`src/rtl/tt_bin_clock_ctrl.sv`:
```
// Binary clock control: button conditioning, set-mode FSM and 1 s tick.
// Define BIN_CLOCK_AUTO_REPEAT_EN to auto-repeat held up/down keys.
module tt_bin_clock_ctrl #(
   parameter int TICK_DIV        = 10_000_000,
   parameter int DEBOUNCE_CYCLES = 200_000,
   parameter int REPEAT_DELAY    = 5_000_000,
   parameter int REPEAT_PERIOD   = 2_000_000
) (
   input  logic       clk_i,
   input  logic       rstn_i,
   input  logic       mode_i,
   input  logic       up_i,
   input  logic       down_i,
   output logic [1:0] hour_id_o,
   output logic [1:0] minute_id_o,
   output logic [1:0] seconds_id_o,
   output logic       tick_o,
   output logic [1:0] set_field_o
);

   localparam int PW = (TICK_DIV > 1) ? $clog2(TICK_DIV) : 1;
   localparam int DW = (DEBOUNCE_CYCLES > 1) ? $clog2(DEBOUNCE_CYCLES + 1) : 1;

   typedef enum logic [1:0] {
      ST_RUN  = 2'b00,
      ST_HOUR = 2'b01,
      ST_MIN  = 2'b10,
      ST_SEC  = 2'b11
   } state_e;

   // bit 0 mode, bit 1 up, bit 2 down
   logic [2:0]    s1_q, s1_d, s2_q, s2_d;
   logic [2:0]    deb_q, deb_d, prev_q, prev_d;
   logic [DW-1:0] dcnt_q [3];
   logic [DW-1:0] dcnt_d [3];
   logic [2:0]    rise;

   state_e        state_q, state_d;
   logic [PW-1:0] pcnt_q, pcnt_d;
   logic          tick_q, tick_d;
   logic [1:0]    hour_q, hour_d, min_q, min_d, sec_q, sec_d;

   logic mode_rise, up_lvl, dn_lvl, in_set;
   logic up_go, dn_go, rep_inc, rep_dec;

   assign rise      = deb_q & ~prev_q;
   assign mode_rise = rise[0];
   assign up_lvl    = deb_q[1];
   assign dn_lvl    = deb_q[2];
   assign in_set    = (state_q != ST_RUN);

   // A fresh press counts only when the opposite key is not held.
   assign up_go = in_set && !mode_rise && rise[1] && !dn_lvl;
   assign dn_go = in_set && !mode_rise && rise[2] && !up_lvl;

   // Synchronize and debounce: a level is taken after a full run of agreement.
   always_comb begin
      s1_d   = {down_i, up_i, mode_i};
      s2_d   = s1_q;
      prev_d = deb_q;
      deb_d  = deb_q;
      for (int i = 0; i < 3; i++) begin
         dcnt_d[i] = '0;
         if (s2_q[i] != deb_q[i]) begin
            if (dcnt_q[i] == DW'(DEBOUNCE_CYCLES - 1))
               deb_d[i] = s2_q[i];
            else
               dcnt_d[i] = dcnt_q[i] + DW'(1);
         end
      end
   end

`ifdef BIN_CLOCK_AUTO_REPEAT_EN
   localparam int RMAX = (REPEAT_DELAY > REPEAT_PERIOD) ?
                         REPEAT_DELAY : REPEAT_PERIOD;
   localparam int RW = (RMAX > 1) ? $clog2(RMAX + 1) : 1;

   logic          rep_act_q, rep_act_d;
   logic          rep_up_q, rep_up_d;
   logic          rep_first_q, rep_first_d;
   logic [RW-1:0] rep_cnt_q, rep_cnt_d, rep_lim;
   logic          rep_stop, rep_hit;

   // Repeat is armed by a real pulse and dies on release, other key or mode.
   always_comb begin
      rep_lim  = rep_first_q ? RW'(REPEAT_DELAY - 1) : RW'(REPEAT_PERIOD - 1);
      rep_stop = !in_set || mode_rise ||
                 (rep_up_q ? (!up_lvl || dn_lvl) : (!dn_lvl || up_lvl));
      rep_hit  = rep_act_q && !rep_stop && (rep_cnt_q == rep_lim);
      rep_act_d   = rep_act_q;
      rep_up_d    = rep_up_q;
      rep_first_d = rep_first_q;
      rep_cnt_d   = rep_cnt_q;
      if (up_go || dn_go) begin
         rep_act_d   = 1'b1;
         rep_up_d    = up_go;
         rep_first_d = 1'b1;
         rep_cnt_d   = '0;
      end else if (rep_stop) begin
         rep_act_d   = 1'b0;
         rep_first_d = 1'b0;
         rep_cnt_d   = '0;
      end else if (rep_act_q) begin
         if (rep_hit) begin
            rep_cnt_d   = '0;
            rep_first_d = 1'b0;
         end else begin
            rep_cnt_d = rep_cnt_q + RW'(1);
         end
      end
   end

   assign rep_inc = rep_hit && rep_up_q;
   assign rep_dec = rep_hit && !rep_up_q;

   // Repeat state registers.
   always_ff @(posedge clk_i or negedge rstn_i) begin
      if (!rstn_i) begin
         rep_act_q   <= 1'b0;
         rep_up_q    <= 1'b0;
         rep_first_q <= 1'b0;
         rep_cnt_q   <= '0;
      end else begin
         rep_act_q   <= rep_act_d;
         rep_up_q    <= rep_up_d;
         rep_first_q <= rep_first_d;
         rep_cnt_q   <= rep_cnt_d;
      end
   end
`else
   assign rep_inc = 1'b0;
   assign rep_dec = 1'b0;
`endif

   // Mode FSM, prescaler and registered adjust pulses.
   always_comb begin
      logic [1:0] id;
      state_d = state_q;
      if (mode_rise) begin
         unique case (state_q)
            ST_RUN:  state_d = ST_HOUR;
            ST_HOUR: state_d = ST_MIN;
            ST_MIN:  state_d = ST_SEC;
            ST_SEC:  state_d = ST_RUN;
         endcase
      end
      pcnt_d = '0;
      tick_d = 1'b0;
      if (!in_set) begin
         pcnt_d = (pcnt_q == PW'(TICK_DIV - 1)) ? '0 : pcnt_q + PW'(1);
         tick_d = (pcnt_d == PW'(TICK_DIV - 1));
      end
      id     = {up_go || rep_inc, dn_go || rep_dec};
      hour_d = (state_q == ST_HOUR) ? id : 2'b00;
      min_d  = (state_q == ST_MIN)  ? id : 2'b00;
      sec_d  = (state_q == ST_SEC)  ? id : 2'b00;
   end

   // All control state, cleared at once by reset.
   always_ff @(posedge clk_i or negedge rstn_i) begin
      if (!rstn_i) begin
         s1_q    <= '0;
         s2_q    <= '0;
         deb_q   <= '0;
         prev_q  <= '0;
         for (int i = 0; i < 3; i++) dcnt_q[i] <= '0;
         state_q <= ST_RUN;
         pcnt_q  <= '0;
         tick_q  <= 1'b0;
         hour_q  <= 2'b00;
         min_q   <= 2'b00;
         sec_q   <= 2'b00;
      end else begin
         s1_q    <= s1_d;
         s2_q    <= s2_d;
         deb_q   <= deb_d;
         prev_q  <= prev_d;
         for (int i = 0; i < 3; i++) dcnt_q[i] <= dcnt_d[i];
         state_q <= state_d;
         pcnt_q  <= pcnt_d;
         tick_q  <= tick_d;
         hour_q  <= hour_d;
         min_q   <= min_d;
         sec_q   <= sec_d;
      end
   end

   assign hour_id_o    = hour_q;
   assign minute_id_o  = min_q;
   assign seconds_id_o = sec_q;
   assign tick_o       = tick_q;
   assign set_field_o  = state_q;

endmodule

```
`config.mk`:
```
export PLATFORM = asap7
export DESIGN_NAME = tt_bin_clock_ctrl
export DESIGN_NICKNAME = d
export VERILOG_FILES = /design/src/rtl/tt_bin_clock_ctrl.sv
export SDC_FILE = /design/constraint.sdc
export NUM_CORES = 1
export LEC_CHECK = 0
export BUFFER_PORTS_ARGS = -buffer_cell BUFx2_ASAP7_75t_R
export CAP_MARGIN = 5
export CORE_ASPECT_RATIO = 0.5
export CORE_UTILIZATION = 40
export CORNER = WC
export CTS_CLUSTER_SIZE = 12
export DETAILED_ROUTE_END_ITERATION = 7
export PLACE_DENSITY = 0.58
export SLEW_MARGIN = 20
export SYNTH_ARGS = -nofsm -noshare
export SYNTH_HDL_FRONTEND = slang
export SYNTH_SLANG_ARGS = --single-unit
```
`constraint.sdc`:
```
# times in ps, capacitances in fF
create_clock -name clk_i -period 604 [get_ports clk_i]
set_input_delay 120.8 -clock clk_i [delete_from_list [all_inputs] [get_ports clk_i]]
set_output_delay 120.8 -clock clk_i [all_outputs]
set_load 2 [all_outputs]
```
==> summary.txt, run 1 <==
Route
  – Antenna-violating nets left: 0
  – Residual DRC: 0
  – Final WL: 1030 um
  – Drt pass-1 iters: 3
  – Vias: 4093
  – Via density: 6.56
  – Starting DRC count in detailed routing: 106
  – Post-DR wirelength/cell: 1.65 um

Setup path
  – Req. time, crit path: 671 ps
  – CP bufs+invs: 1
  – Largest stage delay, worst path: 113 ps
  – Worst Path Max Fanout: 11
  – Cells along the critical path: OR5x1 > OR3x1 > BUFx2 > OR3x1 > NAND2x1 > AND4x1 > AND5x1
  – CP Launch Type: flip-flop
  – Worst Setup End Kind: flip-flop
  – CP delay by family, top: simple AND/OR/NAND/NOR gates
  – Register-to-register setup slack: 38 ps
  – Worst EP arrival: 632 ps
  – Crit path max-delay cell type: DFFASRHQNx1
  – CP Class: flip-flop to flip-flop
  – Crit path top cell by count: OR3x1

Timing
  – Final setup violation count: 0
  – Setup total negative slack: 0 ps
  – Least-Margin Pin Slew: 157 ps
  – Fmax: 1770 MHz
  – WHS: 18.0 ps
  – Clk_skew: 8.70 ps
  – Rel. slew slack: 0.511
  – Final hold violations: 0
  – RSZ-0062 raised after global routing: false
  – Slew Viols, Final: 0
  – Tmin final: 566 ps
  – Final Cycle Share: 0.936
  – Final worst slack: 38.5 ps

Global route
  – Gr ovfl total: 0
  – First-pass GRT wire length: 1750 um
  – Pin count of the biggest net entering global routing: 59
  – Vias in the first global route: 3813
  – GR Util All Layers: 0.0583

Power
  – Internal power: 0.125 mW
  – Comb power frac: 0.067
  – Switching Fraction: 0.324
  – Seq pwr share: 0.486
  – Clock share of power: 0.447
  – Static Leak: 760 nW
  – VDD IR max: 0.000858 V
  – Switching Power: 0.0604 mW
  – Power density cells: 2410 nW/um^2

Layout
  – Antenna diode count: 0
  – P&R area growth vs syn: 14.1%
  – Filler Cell Count: 846
  – Final Cell Area: 77.4 um^2
  – # nets final: 558
  – Share of layout cells above drive strength 1: 0.222
  – Util after Layout: 0.473

Floorplan
  – Die height: 11.2 um
  – Initial core utilization: 0.415
  – Core Area: 164 um^2
  – Die area: 229 um^2
  – Rows: 33
  – Die W: 20.4 um
  – Ports: 14

Synthesis
  – Distinct cells, synth: 24
  – Register area share after synthesis: 0.553
  – Top cell type by total area after synthesis: DFFASRHQNx1
  – Post-Syn Area: 67.9 um^2
  – Seq cells post-synth: 99
  – Synth area leaders: DFFASRHQNx1, AND3x1, NAND2x1
  – Mapped Cells: 423
  – Synth top area share: 0.553
  – Synth Warn #: 1
  – Syn avg cell area: 0.160 um^2

Clocking
  – Hold-fix buffers at CTS: 0
  – Reg clk slew, reported paths: 45 ps
  – CTS Buf Count: 9
  – Worst skew pair latency: 96 ps
  – PostCTS Resize Cnt: 0
  – Setup Buffers After CTS: 0
  – Root Driver: BUFx4
  – CTS Buffer Depth: 2
  – H-tree depth: 3
  – Clk sink count: 99
  – CTS tree: done

Run
  – Max-cap violations: 0

Placement
  – Routability congestion estimate: 0.549
  – IO buf count: 13
  – Place WS: 45.8 ps
  – HPWL after DPL: 733 um
  – Dpl cell area: 75.7 um^2

Min path
  – Worst Hold Class: primary input to flip-flop

Outcome
  – Run status: finished clean
[kinds of logic (layout without fill, tap and decap cells)]
logic type | after synthesis | after routing | synth area share
XOR/XNOR | 28 | 28 | 0.0664
AND/OR/NAND/NOR | 229 | 229 | 0.307
buffers and inverters | 39 | 76 | 0.0275
AO/OA/AOI/OAI | 27 | 27 | 0.0458
other | 1 | 99 | 0.000645
flip-flops | 99 | 99 | 0.553
[final cells by class]
class                      instances  area [um^2]  area share
multi-input combinational        284         28.4       0.367
inverter                          34         1.49      0.0192
clock inverter                     5        0.437     0.00565
clock buffer                      11         1.27      0.0164
timing repair buffer              26         2.00      0.0258
sequential                        99         37.5       0.485
tie                               99         4.33      0.0560
tap                               66         1.92      0.0249
[power by group through the flow]
stage	combinational, mW	clock (mW)	sequential [mW]
after floorplan	0.00841	0	0.0934
after global placement	0.0124	0	0.0935
after detailed placement	0.0124	0	0.0935
after CTS	0.0125	0.0859	0.0905
after global routing	0.0135	0.0901	0.0906
final	0.0125	0.0834	0.0905
[layout by cell type, fill, tap and decap left out, types with 2 or more instances in the layout]
| cell type | instances |
|---|---|
| AND2x2 | 28 |
| AND3x1 | 57 |
| AND4x1 | 11 |
| AND5x1 | 3 |
| AO21x1 | 2 |
| BUFx2 | 24 |
| BUFx4 | 10 |
| BUFx8 | 2 |
| DFFASRHQNx1 | 99 |
| INVx1 | 34 |
| INVx4 | 3 |
| NAND2x1 | 39 |
| NOR2x1 | 17 |
| OA21x2 | 4 |
| OAI21x1 | 18 |
| OR2x2 | 23 |
| OR3x1 | 26 |
| OR4x1 | 14 |
| OR5x1 | 11 |
| TIEHIx1 | 99 |
| XNOR2x2 | 7 |
| XOR2x2 | 20 |
[routing by layer]
metal  vias up  wire length [um]  global-route usage
M7           -                 0                   0
M6           0                 0                   0
M5           0                19              0.0140
M4          18                43              0.0173
M3         107               491               0.112
M2        2373               475               0.142
M1        1595                 -                   -
[synthesized netlist by cell type, drive strengths merged]
library cell  number
AND4              11
TIEHI              1
XOR2              20
OR4               14
AND2              28
INV               34
AOI21              1
XNOR2              8
OAI21             18
AO22               1
NAND2             39
OR2               23
AOI211             1
NOR2              17
OR5               11
OR3               26
DFFASRHQN         99
AO21               2
AND3              57
AND5               3
OA21               4
BUF                5
[sequential cells by signal, indices dropped and copies added (netlist names)]
signal	count
set_field_o	2
dcnt_q	54
minute_id_o	2
s2_q	3
s1_q	3
pcnt_q	24
tick_o	1
prev_q	3
seconds_id_o	2
deb_q	3
hour_id_o	2
[metrics by stage]
stage                     std cells  power (mW)
final                           624       0.186
after global routing            624       0.194
after CTS                       624       0.189
after detailed placement        608       0.106
after global placement          608       0.106
after floorplan                 521       0.102
[worst paths after layout]
path	startpoint	end	cells after the start
worst max-delay path	pcnt_q[3]	tick_o	7
worst min-delay path	down_i	s1_q[2]	1
worst max register to register	pcnt_q[3]	tick_o	7
worst min register to register	s1_q[0]	s2_q[0]	1
max in group asynchronous	rstn_i	dcnt_q[39]	2
min in group asynchronous	rstn_i	dcnt_q[25]	1
Note: power is estimated with default switching activity, not from simulation.
==> run 2, diff against run 1 <==
--- a/config.mk
+++ b/config.mk
@@ -7,7 +7,7 @@
 export LEC_CHECK = 0
 export BUFFER_PORTS_ARGS = -buffer_cell BUFx2_ASAP7_75t_R
 export CAP_MARGIN = 5
-export CORE_ASPECT_RATIO = 0.5
+export CORE_ASPECT_RATIO = 2
 export CORE_UTILIZATION = 40
 export CORNER = WC
 export CTS_CLUSTER_SIZE = 12
==> run 2 against run 1 <==
Design area increased by 2.8%. Register-to-register slack got worse by 12 ps. Largest power group unchanged. Highest routed layer unchanged. Fmax decreased by 2.1%. Wire length increased by 12%. Largest cell class unchanged. Via count increased by 1.3%.
==> summary.txt, run 2 (synthesized netlist as in run 1, its figures left out) <==
Placement
  – Place WS: 40.1 ps
  – IO buf count: 13
  – Dpl cell area: 77.7 um^2
  – Routability congestion estimate: 0.544
  – HPWL after DPL: 858 um

Timing
  – Clk_skew: 8.71 ps
  – Setup total negative slack: 0 ps
  – Tmin final: 578 ps
  – Final worst slack: 26.5 ps
  – Fmax: 1730 MHz
  – Rel. slew slack: 0.484
  – RSZ-0062 raised after global routing: false
  – Slew Viols, Final: 0
  – Final setup violation count: 0
  – WHS: 16.2 ps
  – Least-Margin Pin Slew: 165 ps
  – Final Cycle Share: 0.956
  – Final hold violations: 0

Route
  – Starting DRC count in detailed routing: 78
  – DR WL M3: 665 um
  – Final WL: 1150 um
  – WL M4: 58 um
  – Vias: 4148
  – Residual DRC: 0
  – Drt pass-1 iters: 4
  – Wl on M2: 397 um
  – Antenna-violating nets left: 0
  – Post-DR wirelength/cell: 1.66 um
  – Via density: 5.99

Global route
  – Vias in the first global route: 4074
  – First-pass GRT wire length: 1900 um
  – GR Util All Layers: 0.0646
  – Pin count of the biggest net entering global routing: 45
  – Gr ovfl total: 0

Clocking
  – CTS Buffer Depth: 2
  – H-tree depth: 3
  – CTS Buf Count: 9
  – CTS tree: done
  – Reg clk slew, reported paths: 47 ps
  – PostCTS Resize Cnt: 0
  – Root Driver: BUFx4
  – Clk sink count: 99
  – Hold-fix buffers at CTS: 0
  – Setup Buffers After CTS: 0
  – Worst skew pair latency: 100 ps

Power
  – Power density cells: 2400 nW/um^2
  – Static Leak: 763 nW
  – VDD IR max: 0.000984 V

Floorplan
  – Core Area: 166 um^2
  – Ports: 14
  – Rows: 67
  – Die height: 20.4 um
  – Die W: 11.2 um
  – Die area: 229 um^2
  – Initial core utilization: 0.409

Setup path
  – CP Launch Type: flip-flop
  – CP Class: flip-flop to flip-flop
  – Worst EP arrival: 646 ps
  – Worst Setup End Kind: flip-flop
  – Worst Path Max Fanout: 11
  – Req. time, crit path: 672 ps

Min path
  – Worst Hold Class: primary input to flip-flop

Layout
  – P&R area growth vs syn: 17.2%
  – Most frequent cells in the layout: DFFASRHQNx1, TIEHIx1, AND3x1
  – Filler Cell Count: 847
  – Largest register FFs: 54
  – Area of the multi-input gates: 28.4 um^2
  – Share of layout cells above drive strength 1: 0.224
  – Antenna diode count: 0
  – Biggest regs: dcnt_q x54, pcnt_q x24
  – # nets final: 559
  – Final Cell Area: 79.5 um^2
  – Reg with most FFs: dcnt_q
  – FF/Latch Area: 37.5 um^2

Outcome
  – Run status: finished clean

Run
  – Max-cap violations: 0
run 2: worst max-delay path, stage by stage, from the launching register on:
cell	delay, ps
DFFASRHQNx1	115
OR5x1	77
OR3x1	93
BUFx2	63
OR3x1	54
NAND2x1	29
AND4x1	50
AND5x1	64
run 2: metrics by stage:
stage / cells / power, mW / util
detailed placement: 677 / 0.106 / 0.468
global route: 693 / 0.199 / 0.479
floorplan: 521 / 0.102 / -
global placement: 677 / 0.106 / 0.468
CTS: 693 / 0.194 / 0.479
finish: 693 / 0.191 / 0.479
run 2: power breakdown:
group	internal (mW)	switching (mW)
Sequential	0.0887	0.00145
Clock	0.0317	0.0562
Combinational	0.00343	0.00899
run 2: path summary, 6_finish.rpt:
kind                                    to  depth (start not counted)       from  slack, ps
worst max-delay path                tick_o                          7  pcnt_q[3]         26
worst min-delay path               s1_q[2]                          1     down_i         16
worst max register to register      tick_o                          7  pcnt_q[3]         26
worst min register to register     s2_q[0]                          1    s1_q[0]         63
max in group asynchronous       dcnt_q[21]                          2     rstn_i        413
min in group asynchronous       pcnt_q[17]                          1     rstn_i         42
run 2: final cells by class:
cell class | instances | share of cell area
Clock buffer | 10 | 0.0137
Clock inverter | 6 | 0.00880
Inverter | 34 | 0.0187
Multi-Input combinational cell | 284 | 0.357
Sequential cell | 99 | 0.472
Tap cell | 134 | 0.0491
Tie cell | 99 | 0.0544
Timing Repair Buffer | 27 | 0.0260
run 2: metal layers:
| layer | GRT usage | vias up | share of wire |
|---|---|---|---|
| M4 | 0.0184 | 25 | 0.050 |
| M2 | 0.124 | 2411 | 0.35 |
| M3 | 0.148 | 115 | 0.58 |
| M5 | 0.0219 | 0 | 0.024 |
| M6 | 0 | 0 | 0 |
| M1 | - | 1597 | - |
| M7 | 0 | - | 0 |
==> run 3, diff against run 2 <==
--- a/config.mk
+++ b/config.mk
@@ -6,10 +6,10 @@
 export NUM_CORES = 1
 export LEC_CHECK = 0
 export BUFFER_PORTS_ARGS = -buffer_cell BUFx2_ASAP7_75t_R
-export CAP_MARGIN = 5
 export CORE_ASPECT_RATIO = 2
 export CORE_UTILIZATION = 40
 export CORNER = WC
+export CTS_BUF_LIST = BUFx16f_ASAP7_75t_R
 export CTS_CLUSTER_SIZE = 12
 export DETAILED_ROUTE_END_ITERATION = 7
 export PLACE_DENSITY = 0.58
==> constraint.sdc (replaced) <==
# times in ps, capacitances in fF
create_clock -name clk_i -period 670 [get_ports clk_i]
set_input_delay 134 -clock clk_i [delete_from_list [all_inputs] [get_ports clk_i]]
set_output_delay 134 -clock clk_i [all_outputs]
set_load 2 [all_outputs]
==> run 3 against run 2 <==
Global-route usage fell by 0.14 points. Core utilization rose by 0.74 points. Critical path depth fell by 1. Total power rose by 20%. Sequential power fell by 8.4%. First-iteration DRC count did not move. Final cell count fell by 1.6%. Count of clock-buffer cells in the layout fell by 1. Clock skew fell by 3.2 ps. Via count fell by 0.94%. Wire length fell by 2.8%. Worst setup slack improved by 25 ps. Critical path type unchanged. Largest cell class unchanged. Largest power group is now clock.
==> summary.txt, run 3 (synthesized netlist as in run 1, its figures left out) <==
Clocking
  – Setup Buffers After CTS: 0
  – PostCTS Resize Cnt: 0
  – CTS Buffer Depth: 2
  – Root Driver: BUFx16f
  – Clk sink count: 99
  – Worst skew pair latency: 68 ps
  – Reg clk slew, reported paths: 19 ps
  – Hold-fix buffers at CTS: 0
  – CTS Buf Count: 9
  – H-tree depth: 3
  – CTS tree: done

Global route
  – First-pass GRT wire length: 1860 um
  – Pin count of the biggest net entering global routing: 56
  – Vias in the first global route: 3996
  – Gr ovfl total: 0
  – GR Util All Layers: 0.0631

Placement
  – Dpl cells: 666
  – Place WS: 58.3 ps
  – Routability congestion estimate: 0.553
  – IO buf count: 13
  – HPWL after DPL: 814 um

Setup path
  – Cells along the critical path: OR5x1 > OR3x1 > OR4x1 > XNOR2x2 > AND5x1 > AND5x1
  – Crit path top cell by count: AND5x1
  – Worst Path Max Fanout: 15
  – CP Class: flip-flop to flip-flop
  – CP bufs+invs: 0
  – Worst Setup End Kind: flip-flop
  – CP Launch Type: flip-flop
  – CP delay by family, top: simple AND/OR/NAND/NOR gates
  – Req. time, crit path: 705 ps
  – Largest stage delay, worst path: 114 ps
  – Worst EP arrival: 653 ps
  – Crit path max-delay cell type: OR3x1

Run
  – Max-cap violations: 0

Timing
  – WHS: 66.5 ps
  – Final worst slack: 51.5 ps
  – Tmin final: 619 ps
  – Final Cycle Share: 0.923
  – Setup total negative slack: 0 ps
  – Slew Viols, Final: 0
  – Clk_skew: 5.48 ps
  – Rel. slew slack: 0.317
  – RSZ-0062 raised after global routing: false
  – Fmax: 1620 MHz
  – Final hold violations: 0
  – Least-Margin Pin Slew: 219 ps
  – Final setup violation count: 0

Floorplan
  – Ports: 14
  – Die height: 20.4 um
  – Die W: 11.2 um
  – Initial core utilization: 0.409
  – Die area: 229 um^2
  – Core Area: 166 um^2
  – Rows: 67

Power
  – Power density cells: 2850 nW/um^2
  – Switching Fraction: 0.296
  – Power, Total: 0.230 mW
  – Static Leak: 793 nW
  – Switching Power: 0.0682 mW
  – VDD IR max: 0.00148 V
  – Comb power frac: 0.048
  – Seq pwr share: 0.359
  – Internal power: 0.161 mW
  – Clock share of power: 0.593

Layout
  – # nets final: 548
  – Largest register FFs: 54
  – Biggest regs: dcnt_q x54, pcnt_q x24
  – P&R area growth vs syn: 19.0%
  – Most frequent cells in the layout: DFFASRHQNx1, TIEHIx1, AND3x1
  – Share of layout cells above drive strength 1: 0.208
  – Antenna diode count: 0
  – Reg with most FFs: dcnt_q
  – Layout Cells excl Fill: 682

Route
  – Via density: 6.02
  – Drt pass-1 iters: 4
  – Antenna-violating nets left: 0
  – Final WL: 1120 um
  – Post-DR wirelength/cell: 1.64 um
  – Residual DRC: 0
  – Vias: 4109
  – Starting DRC count in detailed routing: 78

Outcome
  – Run status: finished clean

Min path
  – Worst Hold Class: primary input to flip-flop
[run 3: cell type report]
class | instances | area [um^2]
clock buffer | 9 | 2.89
multi-input combinational | 284 | 28.4
clock inverter | 7 | 0.933
timing repair buffer | 16 | 1.27
tap | 134 | 3.91
inverter | 34 | 1.49
tie | 99 | 4.33
fill | 881 | 85.3
sequential | 99 | 37.5
[run 3: power groups by stage]
stage          Clock [mW]  Combinational [mW]  Sequential, mW
5_1_grt             0.142              0.0120          0.0828
4_1_cts             0.139              0.0111          0.0828
6_report            0.136              0.0111          0.0827
3_5_place_dp            0              0.0111          0.0844
2_1_floorplan           0             0.00763          0.0842
3_3_place_gp            0              0.0110          0.0843
[run 3: per-stage QoR]
stage | area (um^2) | utilization
floorplan | 72.1 | -
global placement | 76.9 | 0.463
detailed placement | 76.9 | 0.463
CTS | 80.8 | 0.486
global route | 80.8 | 0.486
finish | 80.8 | 0.486
[run 3: path summary, 6_finish.rpt]
path	start	to	slack [ps]	depth (start not counted)
setup reg to reg	pcnt_q[2]	tick_o	51	6
max in group asynchronous	rstn_i	dcnt_q[16]	419	2
hold / removal	up_i	s1_q[1]	66	1
setup / recovery	pcnt_q[2]	tick_o	51	6
hold reg to reg	s1_q[1]	s2_q[1]	67	1
min in group asynchronous	rstn_i	pcnt_q[14]	100	1
[run 3: per-layer routing]
layer  vias to the layer above  track usage  wire (um)
M1                        1576            -          -
M2                        2392        0.117        382
M3                         121        0.149        652
M4                          20       0.0162         56
M5                           0       0.0220         27
M6                           0            0          0
M7                           -            0          0
